===== config.mk =====
export PLATFORM = asap7
export DESIGN_NAME = hazard_ctrl_pipe
export DESIGN_NICKNAME = d
export VERILOG_FILES = /design/src/rtl/aww_types_pkg.sv /design/src/rtl/hazard_perf_cnt.sv /design/src/rtl/hazard_ctrl_pipe.sv
export SDC_FILE = /design/constraint.sdc
export NUM_CORES = 1
export LEC_CHECK = 0
export ABC_AREA = 0
export BUFFER_PORTS_ARGS = -buffer_cell BUFx4_ASAP7_75t_R
export CAP_MARGIN = 0
export CORE_ASPECT_RATIO = 0.5
export CORE_UTILIZATION = 35
export CORNER = BC
export DETAILED_ROUTE_END_ITERATION = 8
export MAX_ROUTING_LAYER = M5
export PLACE_DENSITY = 0.79
export SLEW_MARGIN = 20
export SYNTH_ARGS = -nofsm -noshare
export SYNTH_HDL_FRONTEND = slang
export SYNTH_SLANG_ARGS = --single-unit

===== constraint.sdc =====
# times in ps, capacitances in fF
create_clock -name CLK -period 237 [get_ports CLK]
set_input_delay 23.7 -clock CLK [delete_from_list [all_inputs] [get_ports CLK]]
set_output_delay 23.7 -clock CLK [all_outputs]
set_load 5 [all_outputs]

===== src/rtl/aww_types_pkg.sv =====
// Shared types for the pipeline hazard controller: FSM states, stall causes,
// reset values and a small mask helper.
package aww_types_pkg;

   typedef enum logic [1:0] {
      RUN,
      LU_BUBBLE,
      MEM_WAIT,
      HALT
   } hz_state_t;

   typedef enum logic [2:0] {
      CAUSE_NONE,
      CAUSE_LU,
      CAUSE_MEM,
      CAUSE_BR,
      CAUSE_FETCH,
      CAUSE_HALT
   } hz_cause_t;

   // Bubble counter is wide enough for the largest legal load latency (7).
   localparam int CNT_BITS = 3;

   localparam hz_state_t           RST_STATE = RUN;
   localparam logic [CNT_BITS-1:0] RST_CNT   = '0;

   function automatic logic [7:0] low_mask(input int n);
      return 8'((1 << n) - 1);
   endfunction

endpackage


===== src/rtl/hazard_perf_cnt.sv =====
// Event counter with synchronous clear; SAT=1 holds at all-ones, SAT=0 wraps.
module hazard_perf_cnt #(
   parameter int CNT_W = 16,
   parameter bit SAT   = 1'b0
) (
   input  logic             clk_i,
   input  logic             clear_i,
   input  logic             inc_i,
   output logic [CNT_W-1:0] count_o
);

   logic [CNT_W-1:0] count_q;
   logic [CNT_W-1:0] count_d;

   always_comb begin
      count_d = count_q;
      if (inc_i && !(SAT && (&count_q))) begin
         count_d = count_q + CNT_W'(1);
      end
   end

   always_ff @(posedge clk_i) begin
      if (clear_i) begin
         count_q <= '0;
      end else begin
         count_q <= count_d;
      end
   end

   assign count_o = count_q;

endmodule


===== src/rtl/hazard_ctrl_pipe.sv =====
// Pipeline hazard controller: load-use bubbles, data-memory waits, branch flushes, halt.
// Define HAZARD_PERF_EN to build the stall/flush performance counters.
module hazard_ctrl_pipe
   import aww_types_pkg::*;
#(
   parameter int NREG       = 4,
   parameter int REG_W      = 5,
   parameter int LOAD_LAT   = 1,
   parameter int BR_PENALTY = 1,
   parameter int CNT_W      = 16
) (
   input  logic             CLK,
   input  logic             nRST,
   input  logic             ihit,
   input  logic             dhit,
   input  logic             exmem_dreq,
   input  logic             idex_dread,
   input  logic [REG_W-1:0] idex_rt,
   input  logic [REG_W-1:0] ifid_rs,
   input  logic [REG_W-1:0] ifid_rt,
   input  logic             npc_change,
   input  logic             idex_halt,
   input  logic [NREG-1:0]  flush_req,
   output logic [NREG-1:0]  pipe_en,
   output logic [NREG-1:0]  pipe_flush,
   output logic             pc_wen,
   output logic             halted,
   output logic [CNT_W-1:0] stall_cycles,
   output logic [CNT_W-1:0] flush_count
);

   localparam logic [NREG-1:0] ALL_ONES = {NREG{1'b1}};
   localparam logic [NREG-1:0] BIT0     = NREG'(1);
   localparam logic [NREG-1:0] BIT1     = NREG'(2);
   localparam logic [NREG-1:0] BR_MASK  = NREG'(low_mask(BR_PENALTY));

   hz_state_t           state_q, state_d;
   logic [CNT_BITS-1:0] cnt_q, cnt_d;
   logic                halted_q;

   logic                luHazard;
   logic                memStall;
   hz_cause_t           runCause;
   hz_cause_t           cause;
   logic [NREG-1:0]     enRaw;
   logic [NREG-1:0]     flushRaw;
   logic                pcRaw;

   // Register 0 is hardwired, so a load targeting it never creates a hazard.
   always_comb begin
      luHazard = idex_dread && (idex_rt != '0) &&
                 ((idex_rt == ifid_rs) || (idex_rt == ifid_rt));
      memStall = exmem_dreq && !dhit;
      if (luHazard) begin
         runCause = CAUSE_LU;
      end else if (npc_change) begin
         runCause = CAUSE_BR;
      end else if (!ihit) begin
         runCause = CAUSE_FETCH;
      end else begin
         runCause = CAUSE_NONE;
      end
   end

   // A memory wait inside a bubble freezes everything and holds the bubble count.
   always_comb begin
      cause   = CAUSE_NONE;
      state_d = state_q;
      cnt_d   = cnt_q;
      case (state_q)
         RUN: begin
            if (idex_halt) begin
               cause   = CAUSE_HALT;
               state_d = HALT;
            end else if (memStall) begin
               cause   = CAUSE_MEM;
               state_d = MEM_WAIT;
            end else begin
               cause = runCause;
            end
         end
         MEM_WAIT: begin
            if (!dhit) begin
               cause = CAUSE_MEM;
            end else begin
               cause   = runCause;
               state_d = RUN;
            end
         end
         LU_BUBBLE: begin
            if (memStall) begin
               cause = CAUSE_MEM;
            end else begin
               cause = CAUSE_LU;
               cnt_d = cnt_q - CNT_BITS'(1);
               if (cnt_q == CNT_BITS'(1)) begin
                  state_d = RUN;
               end
            end
         end
         HALT: begin
            cause = CAUSE_HALT;
         end
         default: begin
            state_d = RUN;
         end
      endcase
      if ((state_q == RUN || state_q == MEM_WAIT) && cause == CAUSE_LU && LOAD_LAT > 1) begin
         cnt_d   = CNT_BITS'(LOAD_LAT - 1);
         state_d = LU_BUBBLE;
      end
   end

   // On the halt-entry cycle the decode slot is squashed; once halted everything freezes.
   always_comb begin
      enRaw    = '0;
      flushRaw = '0;
      pcRaw    = 1'b0;
      case (cause)
         CAUSE_NONE: begin
            enRaw = ALL_ONES;
            pcRaw = 1'b1;
         end
         CAUSE_LU: begin
            enRaw    = ALL_ONES & ~BIT0;
            flushRaw = BIT1;
         end
         CAUSE_BR: begin
            enRaw    = ALL_ONES;
            flushRaw = BR_MASK;
            pcRaw    = ihit;
         end
         CAUSE_HALT: begin
            if (state_q == RUN) begin
               enRaw    = ALL_ONES & ~BIT0;
               flushRaw = BIT0;
            end
         end
         default: begin
         end
      endcase
      if (!nRST) begin
         pipe_en    = '0;
         pipe_flush = ALL_ONES;
         pc_wen     = 1'b0;
      end else begin
         pipe_en    = enRaw;
         pipe_flush = flushRaw | flush_req;
         pc_wen     = pcRaw;
      end
   end

   always_ff @(posedge CLK) begin
      if (!nRST) begin
         state_q  <= RST_STATE;
         cnt_q    <= RST_CNT;
         halted_q <= 1'b0;
      end else begin
         state_q <= state_d;
         cnt_q   <= cnt_d;
         if (state_d == HALT) begin
            halted_q <= 1'b1;
         end
      end
   end

   assign halted = halted_q & nRST;

`ifdef HAZARD_PERF_EN
   logic [CNT_W-1:0] stallCnt;
   logic [CNT_W-1:0] flushCnt;

   hazard_perf_cnt #(.CNT_W(CNT_W), .SAT(1'b1)) uStallCnt (
      .clk_i   (CLK),
      .clear_i (!nRST),
      .inc_i   (!pc_wen),
      .count_o (stallCnt)
   );

   hazard_perf_cnt #(.CNT_W(CNT_W), .SAT(1'b0)) uFlushCnt (
      .clk_i   (CLK),
      .clear_i (!nRST),
      .inc_i   (cause == CAUSE_BR),
      .count_o (flushCnt)
   );

   assign stall_cycles = nRST ? stallCnt : '0;
   assign flush_count  = nRST ? flushCnt : '0;
`else
   assign stall_cycles = '0;
   assign flush_count  = '0;
`endif

endmodule


==> results of run 1 <==
[worst min-delay path by stage]
stage,end,from,depth (start not counted)
floorplan,cnt_q[0]$_SDFFE_PN0P_,nRST,1
detailed placement,halted_q$_SDFFE_PN0P_,halted_q$_SDFFE_PN0P_,1
global route,cnt_q[0]$_SDFFE_PN0P_,nRST,2
finish,cnt_q[0]$_SDFFE_PN0P_,nRST,2
CTS,cnt_q[0]$_SDFFE_PN0P_,nRST,2
global placement,halted_q$_SDFFE_PN0P_,halted_q$_SDFFE_PN0P_,1
[critical path: cells and delay by family]
family                 cells  cell delay (ps)
buffers and inverters      2               26
AND/OR/NAND/NOR            2               57
XOR/XNOR                   1               20
AO/OA/AOI/OAI              4               84
[cell families (layout without fill, tap and decap cells)]
group | Yosys count | count (layout)
AOI/OAI and AO/OA | 24 | 24
buffers and inverters | 41 | 47
DFF | 6 | 6
xor gates and xnor gates | 11 | 11
and+or+nand+nor | 28 | 28
other | 1 | 32
[state kept, by name, summed over array words and instances (netlist names)]
| register | cells |
|---|---|
| halted_q | 1 |
| cnt_q | 3 |
| state_q | 2 |
[layer usage]
metal  routed length (um)  track usage [%]
M2                     95             10.5
M3                     90             7.95
M4                     35             3.07
M5                     28             3.52
M6                      0                -
M7                      0                -
[what timing repair did]
item	in CTS	in global routing
gates resized for setup	28	4
endpoints found under the setup margin	7	7
gates cloned	0	0
pin swaps	18	3
[final cells by class]
class	count	area, um^2	area share [%]
well taps	28	0.816	5.10
multi-input cells	63	7.04	44.0
flip-flops and latches	6	1.75	10.9
tie cells	32	1.40	8.75
clock buffers	3	0.219	1.37
repair buffers	37	4.45	27.8
inverters	7	0.321	2.01
[Yosys cell counts]
master | count | area share (%)
NAND2x1 | 2 | 1.5
AO21x1 | 9 | 6.8
AND4x1 | 2 | 1.8
DFFHQNx1 | 6 | 15
AND3x1 | 3 | 2.3
AO22x1 | 3 | 3.4
OA21x2 | 3 | 2.6
AND5x1 | 2 | 2.0
INVx2 | 1 | 0.50
INVx1 | 6 | 2.3
AND2x2 | 5 | 3.8
AO21x2 | 1 | 0.88
OA211x2 | 4 | 4.0
BUFx2 | 34 | 21
AOI21x1 | 3 | 3.0
OR3x1 | 4 | 3.0
OA31x2 | 1 | 1.9
OR3x4 | 1 | 1.1
OR2x2 | 3 | 2.3
XNOR2x2 | 11 | 15
OR5x1 | 1 | 1.0
TIELOx1 | 1 | 0.38
NOR2x1 | 4 | 3.0
OR4x2 | 1 | 1.0
[report_power, final]
part	internal [uW]	switching, uW	total (uW)
Combinational	61.0	60.9	122
Sequential	44.3	4.86	49.1
Clock	16.8	14.1	30.9
[through the flow]
step | setup WS [ps] | power, uW | hold slack (ps)
global route | -4.22 | 209 | 18.3
global placement | -14.8 | 165 | 37.6
floorplan | 6.26 | 144 | 23.9
detailed placement | -15.7 | 165 | 38.0
finish | 0.984 | 202 | 18.7
CTS | -2.53 | 201 | 18.2
==> metrics, run 1 <==
outcome=complete, no violations; post-synthesis xor/xnor area fraction=roughly 15%; PwrDens=12,600 nW/um^2; R2R depth=6; skew final=0.936 ps; Layout area overhead=37.6%; share of layout cells above drive strength 1=48.6%; Starting Density=between 30 and 40%; slowest CP cell=AND5x1; post-DP HPWL=about 220 um; required time of the critical path=roughly 210 ps; CP peak stage delay=between 20 and 30 ps; root buffer cell=BUFx2; nets=177; critical path arrival=212 ps; CTS Hold Bufs=0; Die ar.=just over 60 um^2; core box area=30.6 um^2; first-pass GRT wire length=393 um; post-synthesis adder-cell area fraction=0%; Final Hold Viols=0; Die H=roughly 6.1 um; CP max FO=5; Tightest Pin Transition=43.2 ps; synthesized flop and latch total=6; mapped cell area=11.6 um^2; clock sink count=6; Via-to-Cell Ratio=between 5 and 6; final RePlAce weighted congestion=0.544; clock latency on the worst-skew pair=27 ps; Simple-Gate Fraction of Synth Area=between 20% and 30%; fillers=around 160; commonest non-fill, non-tap cell in the layout=TIELOx1; Syn Area/Cell=0.105 um^2; clock transition at the registers of the reported paths=9 ps; H-tree Lvls=1; Yosys warnings=1; main combinational cell family by area after synthesis=buffers and inverters; vias in the first global route=just under 1,000; Critical Path End Type=primary output; placed instance area=15.1 um^2; critical path cell sequence=BUFx4f, XNOR2x2, AND5x1, OA211x2, AO21x2, AO21x1, AND4x2, OA31x2, BUFx6f; fin crit share=99.6%; Final Util=52.2%; via count=949; RSZ-0062 raised after global routing=true; Mapped Cells=between 100 and 150; Detailed Route Iter0 Violations=3; DRC errors left=0; classification of the worst-slack hold path=in2reg; r2r endpoint=cnt_q[2]$_SDFFE_PN0P_; n_diodes=0; placed cells=around 170; Setup Total Neg Slack=0 ps; PortBufs=36; Setup crit start kind=input pin; Slew Viols, Final=0; Initial DRT Pass Iterations=2; Overflow after GRT=0; Compound-Gate Fraction of Synth Area=22.6%; final setup vio count=0; I/O Pins=slightly below 70; maximum VDD drop=1.50 mV; routed len/inst=1.41 um; CP endpoint=pipe_en[1]; gr usage total=6.54%; most frequent cells in the layout=32 x TIELOx1, 15 x BUFx4, 12 x BUFx4f, 11 x XNOR2x2, 9 x AO21x1; Fmax=4240 MHz; Routed Antenna Nets=0; CTS buffer count=3; Final Instance Area=16.0 um^2; post-synthesis sequential area ratio=15.1%; RR Startpoint=state_q[0]$_SDFF_PN0_; TritonCTS clock tree=done; Netlist cell types=24; MaxCap Viol Count=0; reg2reg setup slack=61 ps; Finished Layout Cells=~180; post-CTS setup buffers=0; Routed Wire Length=249 um; largest net degree at the start of global routing=10; Critical Path Start=ifid_rs[3]; row cnt=14; critical path class=in2out; die width=10.1 um; Longest Clk Path Bufs=2; headroom to the max-slew limit=86.5%; post-layout min period=236 ps; leakage power=0.0106 uW
Power figures use the tool's default switching activity.
==> run 2, diff against run 1 <==
Settings changed: ABC_AREA 0 to unset, CORE_ASPECT_RATIO 0.5 to 0.7, CTS_BUF_LIST set to BUFx2_ASAP7_75t_R.
==> run 2 against run 1 <==
Utilization down 0.50 points. Sequential cell count is the same. First-iteration DRC count rose to 6.7 times the previous value. Via count down 0.21%.
==> metrics, run 2 (same netlist as run 1, synthesis figures left out) <==
Die ar.=60.6 um^2 (-1.7%); CTS buffer count=3 (unchanged); biggest regs=cnt_q x3, state_q x2, halted_q x1; fin crit share=99.6% (about the same); fillers=175 (+7.4%); clock transition at the registers of the reported paths=9 ps (about the same); Critical Path End Type=primary output; H-tree Lvls=1 (unchanged); core box area=31.5 um^2 (+2.8%); CP max FO=4 (-1); critical path class=in2out; max reg flops=3 (unchanged); Initial DRT Pass Iterations=2 (unchanged); Via-to-Cell Ratio=5.17 (-4.0%); Routed Wire Length=261 um (+4.8%); share of layout cells above drive strength 1=49.0% (+0.34 points); Seq. cell area=1.75 um^2 (unchanged); Final Hold Viols=0 (unchanged); Layout area overhead=40.2%; first-pass GRT wire length=427 um (+8.7%); Setup crit start kind=input pin; multi-input logic area=7.04 um^2 (unchanged); row cnt=17 (+3); post-DP HPWL=239 um (+8.6%); Starting Density=36.9% (-1.0 points); CTS Hold Bufs=0 (unchanged); RSZ-0062 raised after global routing=true; RR Startpoint=state_q[0]$_SDFF_PN0_; R2R depth=6 (unchanged); post-layout min period=236 ps (+0.0911 ps); r2r endpoint=cnt_q[2]$_SDFFE_PN0P_; Routed Antenna Nets=0 (unchanged); routed len/inst=1.43 um (+0.81%); I/O Pins=69 (unchanged); final setup vio count=0 (unchanged); outcome=complete, no violations; leakage power=0.0107 uW (+1.3%); classification of the worst-slack hold path=in2reg; clock latency on the worst-skew pair=26 ps (about the same); commonest non-fill, non-tap cell in the layout=TIELOx1; required time of the critical path=213 ps (about the same); vias in the first global route=1,039 (+5.1%); clock sink count=6 (unchanged); maximum VDD drop=1.94 mV (+29%); headroom to the max-slew limit=87.0% (+0.54 points); Slew Viols, Final=0 (unchanged); TritonCTS clock tree=done; worst hold slack=19.2 ps (+0.506 ps); Setup Total Neg Slack=0 ps (unchanged); reg2reg setup slack=62 ps (about the same); Tightest Pin Transition=41.5 ps (-1.73 ps); root buffer cell=BUFx2; Longest Clk Path Bufs=2 (unchanged); die width=8.89 um (-12%); Die H=6.82 um (+12%); nets=178 (+0.56%); final RePlAce weighted congestion=0.551 (+1.2%); DRC errors left=0 (unchanged); via count=947 (-0.21%); hold path depth=2 (unchanged); PwrDens=12,400 nW/um^2 (-1.7%); largest net degree at the start of global routing=10 (unchanged); Fmax=4240 MHz (about the same); PortBufs=36 (unchanged); placed cells=179 (+3.5%); Critical Path Start=ifid_rs[0]; Worst Min Path Start=nRST; Most flops, register=cnt_q; Overflow after GRT=0 (unchanged); MaxCap Viol Count=0 (unchanged); most frequent cells in the layout=32 x TIELOx1, 15 x BUFx4, 11 x XNOR2x2, 11 x BUFx4f; CP peak stage delay=32 ps (+3 ps); Crit path top cell by count=OA211x2; Detailed Route Iter0 Violations=20 (+17); critical path cell sequence=BUFx4f, XNOR2x2, AND5x1, OA211x2, AO21x2, AOI21x1, OA211x2, OR4x2, BUFx6f; Finished Layout Cells=183 (+4.0%); slowest CP cell=OR4x2; critical path arrival=212 ps (about the same); n_diodes=0 (unchanged); hold path endpoint=cnt_q[1]$_SDFFE_PN0P_; skew final=0.860 ps (-0.0758 ps); gr usage total=7.26% (+0.71 points)
-- run 2: area by class of cell --
cell class                 count  share of cell area, %
multi-input combinational     63                   43.2
timing repair buffer          38                   28.0
sequential                     6                   10.7
tie                           32                   8.59
tap                           34                   6.09
inverter                       7                   1.97
clock buffer                   3                   1.34
-- run 2: routing by layer --
metal | routed length (um) | GRT usage (%) | up-vias
M6 | 0 | - | 0
M1 | - | - | 390
M4 | 34 | 3.23 | 25
M5 | 25 | 3.17 | 0
M3 | 102 | 10.5 | 85
M7 | 0 | - | -
M2 | 98 | 10.6 | 447
-- run 2: critical path, delay by kind of cell --
family / cells / cell delay, ps
AO/OA/AOI/OAI: 4 / 82
XOR/XNOR: 1 / 19
buffers and inverters: 2 / 25
AND/OR/NAND/NOR: 2 / 61
-- run 2: power breakdown --
part / internal, uW / total (uW) / switching [uW]
logic: 61.5 / 123 / 61.3
clock network: 16.8 / 30.3 / 13.5
registers: 44.3 / 49.0 / 4.76
-- run 2: what timing repair did --
| action | 4_1_cts | 5_1_grt |
|---|---|---|
| setup endpoints to repair | 7 | 6 |
| gates resized for setup | 29 | 4 |
| setup buffers | 1 | 0 |
| cloned | 0 | 0 |
| pin swaps | 17 | 9 |
-- run 2: stage by stage --
stage	total power (uW)	setup slack, ps	area [um^2]	utilization, %
after global routing	208	-3.36	16.3	51.7
final	202	0.893	16.3	51.7
after CTS	201	-0.733	16.2	51.5
after floorplan	144	6.26	13.0	-
after detailed placement	166	-16.6	15.3	48.4
after global placement	164	-14.2	15.3	48.4
-- run 2: worst max path at each step --
| stage | end | cells past startpoint |
|---|---|---|
| 2_1_floorplan | pipe_en[2] | 8 |
| 5_1_grt | pipe_en[1] | 9 |
| 4_1_cts | pipe_en[1] | 9 |
| 3_5_place_dp | pipe_flush[0] | 9 |
| 6_report | pipe_flush[0] | 9 |
| 3_3_place_gp | pipe_flush[0] | 9 |
==> run 3, diff against run 2 <==
Settings changed: ABC_AREA set to 1, CORE_MARGIN set to 1, PLACE_DENSITY 0.79 to 0.75.
==> run 3 against run 2 <==
Area after synthesis increased by 30%. The flow now finishes with violations (setup timing). Synthesized cell count increased by 36%. Via count increased by 19%.
==> metrics, run 3 <==
outcome=finished, violations left; failing checks=setup timing; RR Startpoint=state_q[1]$_SDFF_PN0_; ys flop type=DFFHQNx1; fin crit share=105% (+5.2 points); CP max FO=5 (+1); vias in the first global route=1,164 (+12%); Crit path top cell by count=NOR2x2; Syn Area/Cell=0.100 um^2 (-4.3%); CP peak stage delay=49 ps (+17 ps); Layout area overhead=37.8%; commonest non-fill, non-tap cell in the layout=TIELOx1; fillers=239 (+37%); TritonCTS clock tree=done; hold path endpoint=cnt_q[1]$_SDFFE_PN0P_; Overflow after GRT=0 (unchanged); leakage power=0.0136 uW (+27%); post-layout min period=248 ps (+12.2 ps); Most flops, register=cnt_q; Tightest Pin Transition=52.4 ps (+10.9 ps); PwrDens=12,700 nW/um^2 (+2.6%); most frequent cells in the layout=32 x TIELOx1, 30 x BUFx4, 16 x INVx1, 15 x NOR2x1, 14 x BUFx3; maximum VDD drop=2.14 mV (+11%); critical path class=reg2out; synthesized flop and latch total=6 (unchanged); Setup crit start kind=register; CTS buffer count=3 (unchanged); skew final=1.80 ps (+0.936 ps); Yosys warnings=1 (unchanged); clock transition at the registers of the reported paths=11 ps (+2 ps); Worst Min Path Start=nRST; r2r endpoint=cnt_q[2]$_SDFFE_PN0P_; hold path depth=2 (unchanged); Setup WS post-layout=-11.3 ps (-12.2 ps); nets=229 (+29%); post-synthesis sequential area ratio=11.6% (-3.5 points); Mapped Cells=151 (+36%); first-pass GRT wire length=467 um (+9.4%); Final Hold Viols=0 (unchanged); final RePlAce weighted congestion=0.539 (-2.2%); final setup vio count=6 (+6); top cells by area, synth=BUFx2 16%, DFFHQNx1 12%, NOR2x1 9.8%, XOR2x1 9.2%, OAI21x1 6.2%; gr usage total=6.24% (-1.0 points); I/O Pins=69 (unchanged); Routed Wire Length=292 um (+12%); reg2reg setup slack=58 ps (-4 ps); slowest CP cell=DFFHQNx2; Final Util=49.3% (-2.4 points); R2R depth=9 (+3); critical path cell sequence=INVx2, NOR2x1, INVx2, BUFx3, NOR2x2, NOR2x2, OAI21x1, OAI21x1, INVx3, NOR2x2, AOI21x1, BUFx6f; DRC errors left=0 (unchanged); worst slack, placed=-0.653 ps (+15.9 ps); routed len/inst=1.21 um (-15%); via count=1,128 (+19%); PortBufs=36 (unchanged); required time of the critical path=213 ps (about the same); biggest regs=cnt_q x3, state_q x2, halted_q x1; H-tree Lvls=1 (unchanged); Starting Density=35.8% (-1.1 points); mapped cell area=15.1 um^2 (+30%); critical path arrival=225 ps (+12 ps); area share of the largest cell type after synthesis=16.4% (-5.0 points); Routed Antenna Nets=0 (unchanged); Netlist cell types=27 (+13%); classification of the worst-slack hold path=in2reg; most frequent cell after synthesis=BUFx2; die width=9.86 um (+11%); Fmax=4030 MHz (-4.9%); WP buf/inv=5 (+3); root buffer cell=BUFx2; core box area=42.3 um^2 (+34%); share of layout cells above drive strength 1=44.8% (-4.2 points); Final Instance Area=20.8 um^2 (+28%); Post-synth ARST share=0% (unchanged); clock sink count=6 (unchanged); Critical Path End Type=primary output; Via-to-Cell Ratio=4.68 (-9.6%); max reg flops=3 (unchanged); n_diodes=0 (unchanged); MaxCap Viol Count=0 (unchanged); Die H=7.50 um (+10%); RSZ-0062 raised after global routing=true; post-DP HPWL=262 um (+9.6%); Initial DRT Pass Iterations=2 (unchanged); Die ar.=74.0 um^2 (+22%); placed instance area=19.1 um^2 (+25%); clock latency on the worst-skew pair=28 ps (about the same); largest area contributor in the netlist=BUFx2; kind of cell adding the most delay to the critical path=buffers and inverters; headroom to the max-slew limit=83.6% (-3.4 points); Post-synth top cells=34 x BUFx2, 20 x INVx1, 17 x NOR2x1; row cnt=20 (+3); largest net degree at the start of global routing=8 (-2); Detailed Route Iter0 Violations=3 (-85%); Longest Clk Path Bufs=2 (unchanged); Slew Viols, Final=0 (unchanged)
run 3: power by group:
part / switching (uW) / total [uW] / internal [uW]
Combinational: 100 / 179 / 79.0
Sequential: 3.92 / 48.5 / 44.6
Clock: 15.5 / 37.7 / 22.2
Total: 120 / 265 / 146
run 3: logic make-up after synthesis:
kind of cell	after synthesis	synth area share, %
and+or+nand+nor	51	34.4
AOI/OAI and AO/OA	23	17.1
xor gates and xnor gates	10	11.4
buffers and inverters	60	25.3
DFF	6	11.6
other	1	0.289
run 3: how the worst max path moves through the flow:
| stage | start | endpoint | cells after the start | slack (ps) |
|---|---|---|---|---|
| floorplan | state_q[1]$_SDFF_PN0_ | pipe_en[2] | 12 | 0.03 |
| global placement | idex_rt[4] | pipe_en[2] | 13 | 1 |
| detailed placement | idex_rt[2] | pipe_en[3] | 13 | -0.7 |
| CTS | state_q[1]$_SDFF_PN0_ | pipe_en[3] | 12 | -13 |
| global route | state_q[0]$_SDFF_PN0_ | pipe_en[2] | 11 | -22 |
| finish | state_q[1]$_SDFF_PN0_ | pipe_en[2] | 12 | -11 |
run 3: cell type report:
| cell class | instances | area, um^2 | area share (%) |
|---|---|---|---|
| inverters | 25 | 1.28 | 6.15 |
| tie cells | 32 | 1.40 | 6.71 |
| flip-flops and latches | 6 | 1.78 | 8.53 |
| repair buffers | 50 | 5.13 | 24.6 |
| well taps | 40 | 1.17 | 5.59 |
| multi-input cells | 84 | 9.80 | 47.0 |
| clock buffers | 4 | 0.292 | 1.40 |
run 3: layer usage:
layer	vias to the layer above	global-route usage (%)	wire, um
M7	-	-	0
M5	0	3.63	39
M2	515	10.7	119
M6	0	-	0
M1	483	-	-
M3	86	7.68	110
M4	44	1.92	22
run 3: timing repair:
action                                  4_1_cts  5_1_grt
resized for setup                            16        4
setup buffers                                 5        5
pin swaps                                     5        9
endpoints found under the setup margin        7        7
hold buffers                                  0        0
run 3: stage by stage:
| step | power, uW | cells | setup TNS [ps] | hold slack, ps |
|---|---|---|---|---|
| global route | 275 | 241 | -110 | 19.3 |
| floorplan | 180 | 182 | 0 | 36.8 |
| CTS | 257 | 236 | -49.3 | 19.6 |
| finish | 265 | 241 | -43.8 | 20.4 |
| global placement | 205 | 227 | 0 | 37.8 |
| detailed placement | 206 | 227 | -1.91 | 38.1 |
